===== src/rtl/spi_pkg.sv =====
// Shared SPI definitions: mode encoding, sample-edge helper and default idle fill.
package spi_pkg;

  typedef struct packed {
    logic cpol;
    logic cpha;
  } spi_mode_t;

  // Bit value replicated across the frame width when the transmit stream runs dry.
  localparam logic IDLE_FILL_BIT = 1'b1;

  // Data is sampled on the rising sclk edge when CPOL and CPHA agree.
  function automatic logic sample_on_rise(input spi_mode_t m);
    return ~(m.cpol ^ m.cpha);
  endfunction

endpackage


===== src/rtl/sync_cell.sv =====
// Multi-flop synchroniser for one asynchronous pin, with a configurable reset value.
module sync_cell #(
  parameter int   STAGES  = 2,
  parameter logic RST_VAL = 1'b0
) (
  input  logic clk,
  input  logic rstn,
  input  logic d,
  output logic q
);

  logic [STAGES-1:0] ff;

  always_ff @(posedge clk) begin
    if (!rstn) begin
      ff <= {STAGES{RST_VAL}};
    end else begin
      ff <= {ff[STAGES-2:0], d};
    end
  end

  assign q = ff[STAGES-1];

endmodule


===== src/rtl/spi_slave.sv =====
// Oversampled SPI target: pins are synchronised into clk, frames are deserialised
// into a valid/ready rx stream and a valid/ready tx stream is serialised onto miso.
module spi_slave
  import spi_pkg::*;
#(
  parameter int              DW          = 8,
  parameter int              SYNC_STAGES = 2,
  parameter logic [DW-1:0]   IDLE_FILL   = {DW{IDLE_FILL_BIT}}
) (
  input  logic          clk,
  input  logic          rstn,
  input  logic [1:0]    cfg_mode,
  input  logic          sclk,
  input  logic          nss,
  input  logic          mosi,
  output logic          miso,
  output logic          miso_oe,
  output logic [DW-1:0] rx_data,
  output logic          rx_valid,
  input  logic          rx_ready,
  input  logic [DW-1:0] tx_data,
  input  logic          tx_valid,
  output logic          tx_ready,
  output logic          rx_overrun,
  output logic          tx_underrun,
  output logic          frame_abort,
  output logic          busy
);

  localparam int CW = $clog2(DW);

  logic          s_sclk, s_nss, s_mosi;
  logic          sclk_q, nss_q;
  spi_mode_t     mode_q, cfg_m;
  logic [CW-1:0] bit_cnt;
  logic [DW-2:0] rx_shift;
  logic [DW-1:0] rx_next, tx_shift;
  logic          nss_fall, nss_rise, sclk_rise, sclk_fall, in_frame;
  logic          sample_edge, shift_edge, byte_done, load_now, rx_free;

  sync_cell #(.STAGES(SYNC_STAGES), .RST_VAL(1'b0)) u_sync_sclk (
    .clk(clk), .rstn(rstn), .d(sclk), .q(s_sclk)
  );
  sync_cell #(.STAGES(SYNC_STAGES), .RST_VAL(1'b1)) u_sync_nss (
    .clk(clk), .rstn(rstn), .d(nss), .q(s_nss)
  );
  sync_cell #(.STAGES(SYNC_STAGES), .RST_VAL(1'b0)) u_sync_mosi (
    .clk(clk), .rstn(rstn), .d(mosi), .q(s_mosi)
  );

  assign cfg_m     = spi_mode_t'(cfg_mode);
  assign nss_fall  = nss_q & ~s_nss;
  assign nss_rise  = ~nss_q & s_nss;
  assign sclk_rise = s_sclk & ~sclk_q;
  assign sclk_fall = ~s_sclk & sclk_q;
  // The frame-start cycle itself carries no sclk event; edges count only once settled low.
  assign in_frame  = ~s_nss & ~nss_q;

  assign sample_edge = in_frame & (sample_on_rise(mode_q) ? sclk_rise : sclk_fall);
  assign shift_edge  = in_frame & (sample_on_rise(mode_q) ? sclk_fall : sclk_rise);
  assign byte_done   = sample_edge & (bit_cnt == CW'(DW-1));
  assign load_now    = (nss_fall & ~cfg_m.cpha) | (shift_edge & (bit_cnt == '0));
  assign rx_next     = {rx_shift, s_mosi};

  // Handshakes: a word transfers on any clk edge where valid and ready are both high.
  // rx_valid holds rx_data stable until accepted; tx_ready is high only in the single
  // cycle a load takes place, so tx_data is consumed exactly when tx_valid&tx_ready.
  assign rx_free     = ~rx_valid | rx_ready;
  assign tx_ready    = rstn & load_now & tx_valid;
  assign tx_underrun = rstn & load_now & ~tx_valid;
  assign rx_overrun  = rstn & byte_done & ~rx_free;
  assign frame_abort = rstn & nss_rise & (bit_cnt != '0);

  assign busy    = ~s_nss;
  assign miso_oe = busy;
  assign miso    = busy ? tx_shift[DW-1] : 1'b1;

  always_ff @(posedge clk) begin
    if (!rstn) begin
      sclk_q   <= 1'b0;
      nss_q    <= 1'b1;
      mode_q   <= '0;
      bit_cnt  <= '0;
      rx_shift <= '0;
      tx_shift <= '0;
      rx_data  <= '0;
      rx_valid <= 1'b0;
    end else begin
      sclk_q <= s_sclk;
      nss_q  <= s_nss;

      if (nss_fall) begin
        mode_q  <= cfg_m;
        bit_cnt <= '0;
      end else if (nss_rise) begin
        bit_cnt <= '0;
      end else if (sample_edge) begin
        rx_shift <= rx_next[DW-2:0];
        bit_cnt  <= byte_done ? '0 : bit_cnt + CW'(1);
      end

      if (load_now) begin
        tx_shift <= tx_valid ? tx_data : IDLE_FILL;
      end else if (shift_edge) begin
        tx_shift <= {tx_shift[DW-2:0], 1'b0};
      end

      if (byte_done && rx_free) begin
        rx_data  <= rx_next;
        rx_valid <= 1'b1;
      end else if (rx_valid && rx_ready) begin
        rx_valid <= 1'b0;
      end
    end
  end

endmodule

===== config.mk =====
export PLATFORM = asap7
export DESIGN_NAME = spi_slave
export DESIGN_NICKNAME = d
export VERILOG_FILES = /design/src/rtl/spi_pkg.sv /design/src/rtl/sync_cell.sv /design/src/rtl/spi_slave.sv
export SDC_FILE = /design/constraint.sdc
export NUM_CORES = 1
export LEC_CHECK = 0
export ABC_AREA = 0
export BUFFER_PORTS_ARGS = -buffer_cell BUFx2_ASAP7_75t_R
export CORE_ASPECT_RATIO = 1.5
export CORE_UTILIZATION = 29
export CORNER = TC
export CTS_CLUSTER_SIZE = 24
export DETAILED_ROUTE_END_ITERATION = 10
export SYNTH_ARGS = -nofsm -noshare
export SYNTH_HDL_FRONTEND = slang
export SYNTH_SLANG_ARGS = --single-unit

===== constraint.sdc =====
# times in ps, capacitances in fF
create_clock -name clk -period 320 [get_ports clk]
set_input_delay 32 -clock clk [delete_from_list [all_inputs] [get_ports clk]]
set_output_delay 32 -clock clk [all_outputs]
set_load 1 [all_outputs]

# After elaboration in Yosys (flattened, before gate mapping)
# Cells that the tools add are included.
totals:
  register_bits: 37
  elab_cells: 62
  inputBits: 17
  output_inout_bits: 16
op_classes:
  n_eq_ne: 1
  add_sub_neg: 1
  reduce_logical: 8
  n_mux: 9
  n_bitwise: 31
op_table:
  columns: ["cell", "count"]
  rows:
  - ["$mux 8", 3]
  - ["$and 1x1->1", 17]
  - ["$not 1->1", 11]
  - ["$mux 1", 5]
  - ["$reduce_bool 2->1", 2]
  - ["$add 3x1->3 const B", 1]
  - ["$eq 3x3->1 const B", 1]
  - ["$logic_not 3->1", 1]
  - ["$mux 3", 1]
  - ["$reduce_and 3->1", 1]
  - ["$reduce_bool 3->1", 1]
  - ["$reduce_or 3->1", 1]
  - ["$logic_and 1x1->1", 2]
  - ["$or 1x1->1", 2]
  - ["$xor 1x1->1", 1]

# Logic depth before layout (Yosys ltp)
# Gate-level depths: netlist (run 1).
depth:
  word_depth: 8
  depth_mapped: 6
  ltp_nobuf: 5

# Modules after synthesis
# From an unflattened synthesis (run 1), not the netlist that was laid out.
unflattened:
  cells_unflattened: 183
  hier_area_um2: 24.042
modules_own_cells:
  columns: ["mod", "cells_each", "area_each_um2", "instances"]
  rows:
  - ["spi_slave", 165, 21.112, 1]
  - ["sync_cell", 6, 0.977, 3]

# Worst setup path before layout (run 1)
# Ideal clock, no wire load.
synth_timing:
  path_type: "register -> output"
  from: "register mode_q[0] (netlist bit)"
  to: "output tx_ready"
  required_ps: 288.0
  path_buffers: 1
  stages_incl_launch_ff: 6
  setup_slack_ps: 66.0
  arrival_ps: 222.0
  cell_sequence: "DFFHQNx1 -> XNOR2x1 -> AND5x1 -> OR3x2 -> BUFx6f -> AND4x1"
synth_between:
  elab_chain_cells: 7
synth_rtl:
  columns: ["item", "line", "source"]
  rows:
  - ["start, declared", "spi_slave.sv:34", "spi_mode_t mode_q, cfg_m;"]
  - ["start signal, assigned", "spi_slave.sv:93", "mode_q <= cfg_m;"]
  - ["$xor 1x1->1", "spi_pkg.sv:14", "return ~(m.cpol ^ m.cpha);"]
  - ["$mux 1", "spi_slave.sv:60", "assign shift_edge = in_frame & (sample_on_rise(mode_q) ? sclk_fall : sclk_rise);"]
  - ["$and 1x1->1", "spi_slave.sv:60", null]
  - ["$and 1x1->1", "spi_slave.sv:62", "assign load_now = (nss_fall & ~cfg_m.cpha) | (shift_edge & (bit_cnt == '0));"]
  - ["$or 1x1->1", "spi_slave.sv:62", null]
  - ["$and 1x1->1 (2 in series)", "spi_slave.sv:69", "assign tx_ready = rstn & load_now & tx_valid;"]
  - ["end, declared", "spi_slave.sv:23", "output logic tx_ready,"]
# Every way passes these cells.

# Worst setup path after layout (run 1)
layout_timing:
  from: "register mode_q[0] (netlist bit)"
  to: "output rx_overrun"
layout_between:
  elab_chain_cells: 6
layout_rtl:
  columns: ["item", "line", "source"]
  rows:
  - ["$xor 1x1->1", "spi_pkg.sv:14", null]
  - ["$mux 1", "spi_slave.sv:59", "assign sample_edge = in_frame & (sample_on_rise(mode_q) ? sclk_rise : sclk_fall);"]
  - ["$and 1x1->1", "spi_slave.sv:59", null]
  - ["$and 1x1->1", "spi_slave.sv:61", "assign byte_done = sample_edge & (bit_cnt == CW'(DW-1));"]
  - ["$and 1x1->1 (2 in series)", "spi_slave.sv:71", "assign rx_overrun = rstn & byte_done & ~rx_free;"]
  - ["end, declared", "spi_slave.sv:24", "output logic rx_overrun,"]
# Every way passes these cells.

==> key figures, run 1 <==
Status
  – Outcome: completed

GRT
  – Largest net degree at the start of global routing: 23
  – Grt ovf: 0
  – First-pass GRT wire length: ~680 microns
  – Gr usage total: 0.0422
  – Number of global-route vias before repair: around 1600

Finish
  – Antenna Cells: 0
  – Synth-to-layout area growth: 23.1%
  – Non-filler cells in the finished layout: between 300 and 400
  – NumNets Final: approximately 240
  – Ratio of cells with drive above 1 in the final layout: 0.441

Timing
  – Setup violators final: 0
  – RSZ-0062 raised after global routing: false
  – Worst Skew: 3.12 ps
  – Slew HR: 0.580
  – Final worst path period need: approximately 310 ps
  – Peak Freq: 3.27 GHz
  – Slew Viols, Final: 0
  – Sum of negative setup slack: 0 ps
  – Hold Fails Final Rpt: 0
  – Worst-margin pin slew: 135 ps
  – Final worst path period share: 0.956

Drt
  – Drt initial violations: 40
  – Vias: approximately 1600
  – DR DRC count: 0
  – Wire length per cell: 1.32 microns
  – Drt pass-1 iters: 3
  – Routed Antenna Nets: 0
  – Final WL: roughly 410 microns
  – Mean number of vias per cell: ~5.3

Power
  – VDD IR max: 2520 uV
  – Cell leakage power: about 0.028 uW
  – PwrDens: around 8700 mW/mm^2

Worst hold path
  – Worst Hold Class: in -> reg

Critical path
  – Worst Setup Path Type: reg -> out
  – Setup crit end kind: primary output
  – CP Launch Type: flop
  – Critical Path Fanout Max: 3
  – Reg-to-reg slack, setup: 38 ps
  – Critical path required time: 288 ps
  – CP arrival: about 270 ps

Yosys
  – Top cells by count, synth: DFFHQNx1 (37), INVx1 (33), OA211x2 (25), NAND2x1 (16), NOR2x1 (12)
  – Register area share after synthesis: 0.449
  – Syn nets: 204
  – Synth async-reset ratio: 0
  – Unique masters post-synth: 23
  – Mapped Cells: between 150 and 200
  – Syn Std Cell Area: about 24 sq um
  – Cell taking the most area after synthesis: DFFHQNx1
  – Most common cell in the synthesized netlist: DFFHQNx1
  – Synth warn: 1
  – Syn Area/Cell: ~0.13 sq um
  – Synthesized flop and latch total: 37
  – Post-synth top flop: DFFHQNx1
  – Area contributors post-synth: DFFHQNx1 (45%), OA211x2 (12%), INVx1 (6.0%)
  – Synth top area share: 0.449

Clock tree
  – Later-pin clock latency in the skew report: ~55 ps
  – Clk slew on worst S/H paths: 21 ps
  – Num CTS Buffers: 5
  – Max clock buf depth: 2
  – Number of H-tree levels: 2
  – Clock Tree Root: BUFx4
  – CTS tree: built
  – CTS sink count: 37

Floorplan
  – Die Span X: roughly 9.4 microns
  – Core Footprint: about 80 sq um
  – Top Ports: 33
  – Row cnt: 40
  – Starting Density: 0.301
  – Die area: around 120 sq um
  – Die Span Y: 13.1 microns

Placed design
  – DP Wirelength: around 300 microns
  – Placed Instances: 292
  – Placer congestion estimate: 0.523
  – Number of I/O port buffers: 32

Job
  – Max-Cap Viols: 0
worst max-delay path: stages, from the launching register on:
cell and delay [ps]:
DFFHQNx1 70, XNOR2x1 32, AND3x1 32, OA211x2 32, AND4x1 32, BUFx2 20
final cells by class:
cell class / count / area (sq um)
sequential: 37 / 10.8
inverter: 33 / 1.46
timing repair buffer: 40 / 2.99
fill: 396 / 50.3
tap: 80 / 2.33
multi-input combinational: 109 / 11.1
clock buffer: 8 / 0.948
stage by stage:
step	worst slack [ps]	instance area, sq um	hold WS, ps	total power [uW]	util
detailed placement	36.5	28.0	46.1	164	0.350
floorplan	66.0	24.0	33.3	159	-
global route	3.40	29.6	4.84	264	0.370
CTS	6.99	29.4	6.99	258	0.368
finish	13.9	29.6	7.91	257	0.370
global placement	38.7	28.0	45.9	164	0.350
registers in the layout (all words and copies together), names as in the netlist:
| name | cells |
|---|---|
| rx_valid | 1 |
| sclk_q | 1 |
| rx_shift | 7 |
| tx_shift | 8 |
| mode_q | 2 |
| u_sync_mosi.ff | 2 |
| u_sync_sclk.ff | 2 |
| u_sync_nss.ff | 2 |
| rx_data | 8 |
| bit_cnt | 3 |
| nss_q | 1 |
per-layer routing:
metal	GRT usage	up-vias	wire, microns
M7	0	-	0
M3	0.0845	59	201
M4	0.0217	17	27
M1	-	693	-
M6	0	0	0
M5	0.0188	0	16
M2	0.0817	867	159
cell usage in the layout (no fill, tap or decap), types with 4 or more instances in the layout:
master and n:
DFFHQNx1 36, BUFx2 35, INVx1 32, OA211x2 25, NAND2x1 15, NOR2x1 12
AND2x2 9, OA21x2 9, AO21x1 9, OR3x1 8, BUFx4 5, BUFx3 5
AND4x1 4, AND3x1 4
what timing repair did:
item / in CTS / in global routing
hold endpoints to repair: 3 / 0
endpoints found under the setup margin: 3 / 1
hold buffers: 3 / 0
cloned: 0 / 0
pin swaps: 2 / 0
gates resized for setup: 3 / 0
setup buffers: 2 / 2
power breakdown:
part           switching [uW]  total [uW]  internal [uW]  leakage [uW]
Combinational            8.20        18.3           10.0        0.0185
Clock                    44.6        97.2           52.6       0.00118
Sequential               2.21         141            139       0.00820
path summary, 6_finish.rpt:
check	from	endpoint	depth (start not counted)
min	nss	u_sync_nss.ff[0]	4
max	mode_q[0]	rx_overrun	5
min reg2reg	u_sync_nss.ff[0]	u_sync_nss.ff[1]	1
max reg2reg	mode_q[1]	tx_shift[3]	6
kinds of logic after synthesis:
logic type | synth area share
flops | 0.449
simple gates | 0.228
compound gates | 0.202
buf+inv | 0.0934
xor+xnor | 0.0279
Power figures use the tool's default switching activity.
==> inputs of run 2 (changes only) <==
--- a/config.mk
+++ b/config.mk
@@ -14,4 +14,6 @@
 export DETAILED_ROUTE_END_ITERATION = 10
 export SYNTH_ARGS = -nofsm -noshare
 export SYNTH_HDL_FRONTEND = slang
+export SYNTH_HIERARCHICAL = 1
+export SYNTH_MINIMUM_KEEP_SIZE = 0
 export SYNTH_SLANG_ARGS = --single-unit
==> run 2 against run 1 <==
  * Register-to-register slack worse by 10 ps
  * Cell area is 1.7% higher
  * Total power is 0.67% higher
  * Via count is 1.2% lower
  * Final cell count is 0.98% higher
  * Global-route usage hardly changed
  * Clock power is 0.7% higher
  * Critical path depth is 1 higher
  * Clock skew is 0.42 ps higher
  * Non-clock buffer count is 6 higher
  * Combinational power is 8% higher
  * Maximum frequency is 3.9% lower
  * Critical endpoint unchanged
  * Largest power group unchanged
==> key figures, run 2 <==
Finish
  – Synth-to-layout area growth: 25.2%
  – Layout fillers: 426 (+7.6%)
  – Non-filler cells in the finished layout: 310 (+0.98%)
  – Ratio of cells with drive above 1 in the final layout: 0.425 (-0.0151)
  – Commonest non-fill, non-tap cell in the layout: DFFHQNx1
  – Most frequent cells in the layout: DFFHQNx1 (37), BUFx2 (34), INVx1 (31)
  – Post-route cell area: 30.1 sq um (+1.7%)
  – NumNets Final: 244 (+0.41%)
  – Biggest registers after layout: rx_data x8, tx_shift x8, rx_shift x7
  – Antenna Cells: 0 (unchanged)

Power
  – PwrDens: 8580 mW/mm^2 (-1.0%)
  – Seq pwr share: 0.545 (-0.005)
  – Sw frac: 0.217 (+0.00286)
  – Int Pwr: 202 uW (+0.30%)
  – VDD IR max: 2640 uV (+4.5%)
  – Cell leakage power: 0.0288 uW (+3.1%)
  – Net switching power: 56.1 uW (+2.0%)
  – Clock share of power: 0.379 (about the same)
  – Combinational power share: 0.076 (+0.005)

Worst hold path
  – Endpoint, Worst Hold: mode_q[1]
  – Hold_sp: cfg_mode[1]
  – Worst Hold Class: in -> reg
  – Worst hold stages: 2 (-2)

Timing
  – Slew Viols, Final: 0 (unchanged)
  – Final worst path period share: 0.995 (+0.0391)
  – Hold Fails Final Rpt: 0 (unchanged)
  – Final worst path period need: 319 ps (+12.5 ps)
  – Slew HR: 0.591 (+0.0114)
  – Worst-margin pin slew: 131 ps (-3.64 ps)
  – Setup violators final: 0 (unchanged)
  – Worst Skew: 3.53 ps (+0.417 ps)
  – Peak Freq: 3.14 GHz (-3.9%)
  – RSZ-0062 raised after global routing: true

Yosys
  – Post-synth top flop: DFFHQNx1
  – Mapped Cells: 183 (-2.1%)
  – Syn nets: 200 (-2.0%)
  – Register area share after synthesis: 0.449 (about the same)
  – Area contributors post-synth: DFFHQNx1 (45%), OA211x2 (9.7%), NAND2x1 (7.6%)
  – Most common cell in the synthesized netlist: DFFHQNx1
  – Synth top area share: 0.449 (about the same)
  – Top cells by count, synth: DFFHQNx1 (37), INVx1 (31), NAND2x1 (21), OA211x2 (20), AO21x1 (9)
  – Syn Std Cell Area: 24.0 sq um (about the same)
  – Unique masters post-synth: 28 (+22%)
  – Synthesized flop and latch total: 37 (unchanged)
  – Synth async-reset ratio: 0 (unchanged)
  – Syn Area/Cell: 0.131 sq um (+2.2%)
  – Synth warn: 35 (+34)
  – Cell taking the most area after synthesis: DFFHQNx1

Drt
  – Final WL: 398 microns (-1.7%)
  – Drt pass-1 iters: 2 (-1)
  – Drt initial violations: 10 (-75%)
  – Mean number of vias per cell: 5.22 (-2.1%)
  – Vias: 1617 (-1.2%)
  – Wire length per cell: 1.28 microns (-2.7%)
  – Routed Antenna Nets: 0 (unchanged)
  – DR DRC count: 0 (unchanged)

Critical path
  – CP arrival: 287 ps (+13 ps)
  – Worst Setup Path Type: reg -> out
  – CP Launch Type: flop
  – Critical path required time: 288 ps (about the same)
  – Critical Path Fanout Max: 3 (unchanged)
  – Reg2Reg Capture Point: rx_data[3]
  – Setup crit end kind: primary output
  – Worst r2r src: mode_q[0]
  – Reg-to-reg slack, setup: 28 ps (-10 ps)
  – R2R depth: 7 (+1)

Clock tree
  – CTS sink count: 37 (unchanged)
  – Later-pin clock latency in the skew report: 56 ps (about the same)
  – Number of H-tree levels: 2 (unchanged)
  – Clock Tree Root: BUFx4
  – Clk slew on worst S/H paths: 21 ps (about the same)
  – CTS tree: built
  – Max clock buf depth: 2 (unchanged)
  – Num CTS Buffers: 5 (unchanged)

Placed design
  – DP Wirelength: 280 microns (-5.7%)
  – Number of I/O port buffers: 32 (unchanged)
  – Placer congestion estimate: 0.511 (-2.4%)
  – Area after DPL: 28.2 sq um (+0.83%)
  – Placed Instances: 291 (-0.34%)

Floorplan
  – Row cnt: 41 (+2.5%)
  – Die Span X: 9.43 microns (about the same)
  – Die area: 124 sq um (about the same)
  – Die Span Y: 13.2 microns (about the same)
  – Core Footprint: 81.9 sq um (+2.5%)
  – Top Ports: 33 (unchanged)
  – Starting Density: 0.294 (-0.00717)

GRT
  – Number of global-route vias before repair: 1551 (-4.1%)
  – Gr usage total: 0.0423 (+0.0000786)
  – Grt ovf: 0 (unchanged)
  – First-pass GRT wire length: 671 microns (-1.2%)
  – Largest net degree at the start of global routing: 34 (+48%)

Job
  – Max-Cap Viols: 0 (unchanged)

Status
  – Outcome: completed
run 2: cell types whose count changed in the layout (fill, tap and decap cells not counted), moves of 2 or more:
cell | previous run | this run
INVx2 | 1 | 3
AO32x1 | 0 | 7
BUFx3 | 5 | 12
AND5x1 | 2 | 0
NOR2x1 | 12 | 4
AND2x4 | 0 | 4
OA21x2 | 9 | 4
AND2x2 | 9 | 3
OA211x2 | 25 | 20
OR2x2 | 2 | 4
NAND2x1 | 15 | 21
run 2: final cells by class:
class                      count  area [sq um]  share of cell area
multi-input combinational    103          10.9               0.362
timing repair buffer          46          3.53               0.117
clock buffer                   8         0.948              0.0315
tap                           82          2.39              0.0795
inverter                      34          1.53              0.0509
sequential                    37          10.8               0.359
run 2: routing by layer:
layer	up-vias	wire length (microns)	track usage
M6	0	0	0
M5	0	29	0.0297
M4	27	25	0.0157
M3	56	194	0.0810
M2	840	149	0.0819
M1	694	-	-
M7	-	0	0
run 2: worst max path at each step:
stage / startpoint / end / cells past startpoint
final: mode_q[0] / rx_overrun / 6
after CTS: mode_q[0] / rx_overrun / 6
after global routing: mode_q[0] / rx_overrun / 6
after detailed placement: mode_q[1] / rx_overrun / 6
after global placement: mode_q[1] / rx_overrun / 6
after floorplan: mode_q[1] / rx_data[5] / 7
run 2: critical path, cell delays in order (launching register included):
cell and delay, ps:
DFFHQNx1 66, XOR2x2 37, OR4x1 41, AO21x1 28, NOR2x1 15, AND3x1 26
BUFx3 18
run 2: repair_timing:
item,CTS,global route
hold buffers,3,0
gates resized for setup,0,1
hold endpoints to repair,3,0
pin swaps,4,4
setup buffers,4,4
endpoints found under the setup margin,3,1
run 2: logic make-up after synthesis:
kind of cell	Yosys count	share of synthesized area
buffers and inverters	43	0.0976
xor gates and xnor gates	3	0.0206
AOI/OAI and AO/OA	44	0.205
DFF	37	0.449
and+or+nand+nor	56	0.228
run 2: per-stage QoR:
stage	worst slack (ps)	hold slack [ps]	total power, uW	TNS (ps)	utilization
finish	1.44	7.66	258	0	0.367
global route	-8.67	4.87	266	-8.67	0.367
CTS	-1.90	5.92	260	-1.90	0.363
detailed placement	41.6	51.1	165	0	0.344
global placement	44.1	50.5	165	0	0.344
floorplan	37.2	25.9	159	0	-
run 2: power by group through the flow:
stage | Combinational (uW) | Sequential [uW] | Clock, uW
6_report | 19.7 | 141 | 97.9
5_1_grt | 20.9 | 141 | 104
4_1_cts | 19.4 | 141 | 100
3_5_place_dp | 18.4 | 147 | 0
3_3_place_gp | 18.3 | 147 | 0
2_1_floorplan | 12.6 | 146 | 0
==> inputs of run 3 (changes only) <==
--- a/config.mk
+++ b/config.mk
@@ -12,6 +12,7 @@
 export CORNER = TC
 export CTS_CLUSTER_SIZE = 24
 export DETAILED_ROUTE_END_ITERATION = 10
+export RECOVER_POWER = 100
 export SYNTH_ARGS = -nofsm -noshare
 export SYNTH_HDL_FRONTEND = slang
 export SYNTH_HIERARCHICAL = 1
==> constraint.sdc (replaced) <==
# times in ps, capacitances in fF
create_clock -name clk -period 340 [get_ports clk]
set_input_delay 34 -clock clk [delete_from_list [all_inputs] [get_ports clk]]
set_output_delay 34 -clock clk [all_outputs]
set_load 1 [all_outputs]
==> run 3 against run 2 <==
  * Global-route usage down 0.34 points
  * Register-to-register slack better by 19 ps
  * Combinational power down 2%
  * Flip-flop and latch count unchanged
  * Clock skew down 0.39 ps
  * Critical path depth up 1
  * Core utilization up 0.64 points
  * Via count down 4.1%
  * Critical endpoint unchanged
  * Largest power group unchanged
==> key figures, run 3 (same netlist as run 2, synthesis figures left out) <==
Status
  – Outcome: completed

Timing
  – Worst Skew: 3.15 ps (-0.386 ps)
  – Hold_ws: 9.02 ps (+1.36 ps)
  – Setup violators final: 0 (unchanged)
  – Hold Fails Final Rpt: 0 (unchanged)
  – RSZ-0062 raised after global routing: true
  – Slew HR: 0.592 (+0.000942)
  – Slew Viols, Final: 0 (unchanged)
  – Final worst path period need: around 330 ps
  – Sum of negative setup slack: 0 ps (unchanged)
  – Final worst setup slack: 11.0 ps (+9.53 ps)
  – Worst-margin pin slew: 131 ps (-0.301 ps)
  – Final worst path period share: 0.968
  – Peak Freq: roughly 3.0 GHz

Drt
  – M2 wire length: 144 microns (-3.4%)
  – Drt initial violations: 27 (+17)
  – Drt pass-1 iters: 4 (+2)
  – DR DRC count: 0 (unchanged)
  – M3 wire len: 190 microns (-2.1%)
  – Final WL: 380 microns (-4.5%)
  – M4 wire length: 21 microns (-16%)
  – Vias: 1550 (-4.1%)
  – Mean number of vias per cell: 4.98 (-4.5%)
  – Wire length per cell: 1.22 microns (-4.8%)
  – Routed Antenna Nets: 0 (unchanged)

Critical path
  – Crit-path cells: BUFx3 > XNOR2x1 > OR5x2 > AO21x1 > NOR2x1 > AND3x1 > BUFx3
  – Cell family with most CP delay: simple AND/OR/NAND/NOR gates
  – CP arrival: 295 ps (+8 ps)
  – Cell mode on critical path: BUFx3
  – Reg-to-reg slack, setup: 47 ps (+19 ps)
  – Critical Path Max Stage Delay: 58 ps (-8 ps)
  – CP Launch Type: flop
  – Setup crit start: mode_q[1]
  – Critical path required time: 306 ps (+18 ps)
  – Crit path max-delay cell type: DFFHQNx1
  – R2R depth: 7 (unchanged)
  – Worst path bufs/invs: 2 (+1)
  – Worst r2r src: mode_q[1]
  – Setup crit end kind: primary output
  – Reg2Reg Capture Point: rx_data[3]
  – Critical Path Fanout Max: 2 (-1)
  – Worst Setup Path Type: reg -> out

Floorplan
  – Top Ports: 33 (unchanged)
  – Die Span X: 9.43 microns (unchanged)
  – Row cnt: 41 (unchanged)
  – Die area: 124 sq um (unchanged)
  – Starting Density: 0.294 (unchanged)
  – Die Span Y: 13.2 microns (unchanged)
  – Core Footprint: 81.9 sq um (unchanged)

Placed design
  – Number of I/O port buffers: 32 (unchanged)
  – DP Wirelength: 272 microns (-2.6%)
  – Placer congestion estimate: 0.492 (-3.7%)
  – Pre-CTS setup slack: 37.9 ps (-3.72 ps)
  – Area after DPL: 28.0 sq um (-0.62%)

Clock tree
  – Clock Tree Root: BUFx4
  – Number of H-tree levels: 2 (unchanged)
  – Max clock buf depth: 2 (unchanged)
  – Later-pin clock latency in the skew report: 55 ps (about the same)
  – Clk slew on worst S/H paths: 22 ps (about the same)
  – Num CTS Buffers: 5 (unchanged)
  – CTS tree: built
  – CTS sink count: 37 (unchanged)

GRT
  – M2 global-route usage: 0.0781 (-0.00378)
  – Grt ovf: 0 (unchanged)
  – Gr usage total: 0.0389 (-0.00341)
  – M4 Resource Use GR: 0.0130 (-0.00267)
  – M3 Usage GRT: 0.0759 (-0.00511)
  – Largest net degree at the start of global routing: 34 (unchanged)
  – Most used routing layer: M2
  – Number of global-route vias before repair: 1516 (-2.3%)
  – First-pass GRT wire length: 629 microns (-6.3%)

Power
  – VDD IR max: 2570 uV (-2.3%)
  – PwrDens: 9010 mW/mm^2 (+4.9%)
  – Cell leakage power: 0.0298 uW (+3.4%)

Finish
  – NumNets Final: 245 (+0.41%)
  – Ratio of cells with drive above 1 in the final layout: 0.437 (+0.0112)
  – Most frequent cells in the layout: DFFHQNx1 (37), BUFx2 (34), INVx1 (31)
  – Post-route cell area: 30.6 sq um (+1.7%)
  – Sequential Area: 10.8 sq um (unchanged)
  – Commonest non-fill, non-tap cell in the layout: DFFHQNx1
  – Layout fillers: 416 (-2.3%)
  – Biggest registers after layout: rx_data x8, tx_shift x8, rx_shift x7
  – Synth-to-layout area growth: 27.4%
  – Area of the multi-input gates: 10.9 sq um (+0.27%)
  – Final core utilization: 0.374 (+0.00641)
  – Antenna Cells: 0 (unchanged)

Worst hold path
  – Worst Hold Class: in -> reg
  – Worst hold stages: 2 (unchanged)
  – Endpoint, Worst Hold: mode_q[1]
  – Hold_sp: cfg_mode[1]

Job
  – Max-Cap Viols: 0 (unchanged)
## run 3: layer usage
layer	part of all wire	vias to the layer above
M1	-	696
M3	0.50	51
M6	0	0
M5	0.063	0
M7	0	-
M2	0.38	776
M4	0.055	27
## run 3: metrics by stage
step	std cells	power [uW]
global placement	289	155
CTS	306	278
global route	311	283
finish	311	276
detailed placement	289	155
floorplan	183	150
## run 3: report_power, final
group          switching (uW)  total (uW)  leakage (uW)  internal (uW)
combinational            8.92        19.3        0.0197           10.4
clock                    44.0         124       0.00193           80.3
sequential               1.42         132       0.00815            131
total                    54.3         276        0.0298            221
## run 3: what timing repair did
| action | 4_1_cts | 5_1_grt |
|---|---|---|
| resized for setup | 2 | 1 |
| setup endpoints to repair | 1 | 3 |
| pin swaps | 1 | 4 |
| hold endpoints to repair | 3 | 0 |
| hold buffers | 3 | 0 |
| setup buffers | 6 | 5 |
## run 3: worst max-delay path by stage
| stage | to | slack (ps) | depth (start not counted) |
|---|---|---|---|
| after global placement | rx_overrun | 41 | 6 |
| after CTS | tx_underrun | 3 | 6 |
| after floorplan | rx_data[5] | 57 | 7 |
| final | rx_overrun | 11 | 7 |
| after global routing | rx_overrun | -1 | 7 |
| after detailed placement | rx_overrun | 38 | 6 |
## run 3: final cells by class
class / count / share of cell area
Timing Repair Buffer: 47 / 0.118
Sequential cell: 37 / 0.352
Clock buffer: 8 / 0.0443
Inverter: 34 / 0.0500
Tap cell: 82 / 0.0781
Multi-Input combinational cell: 103 / 0.357
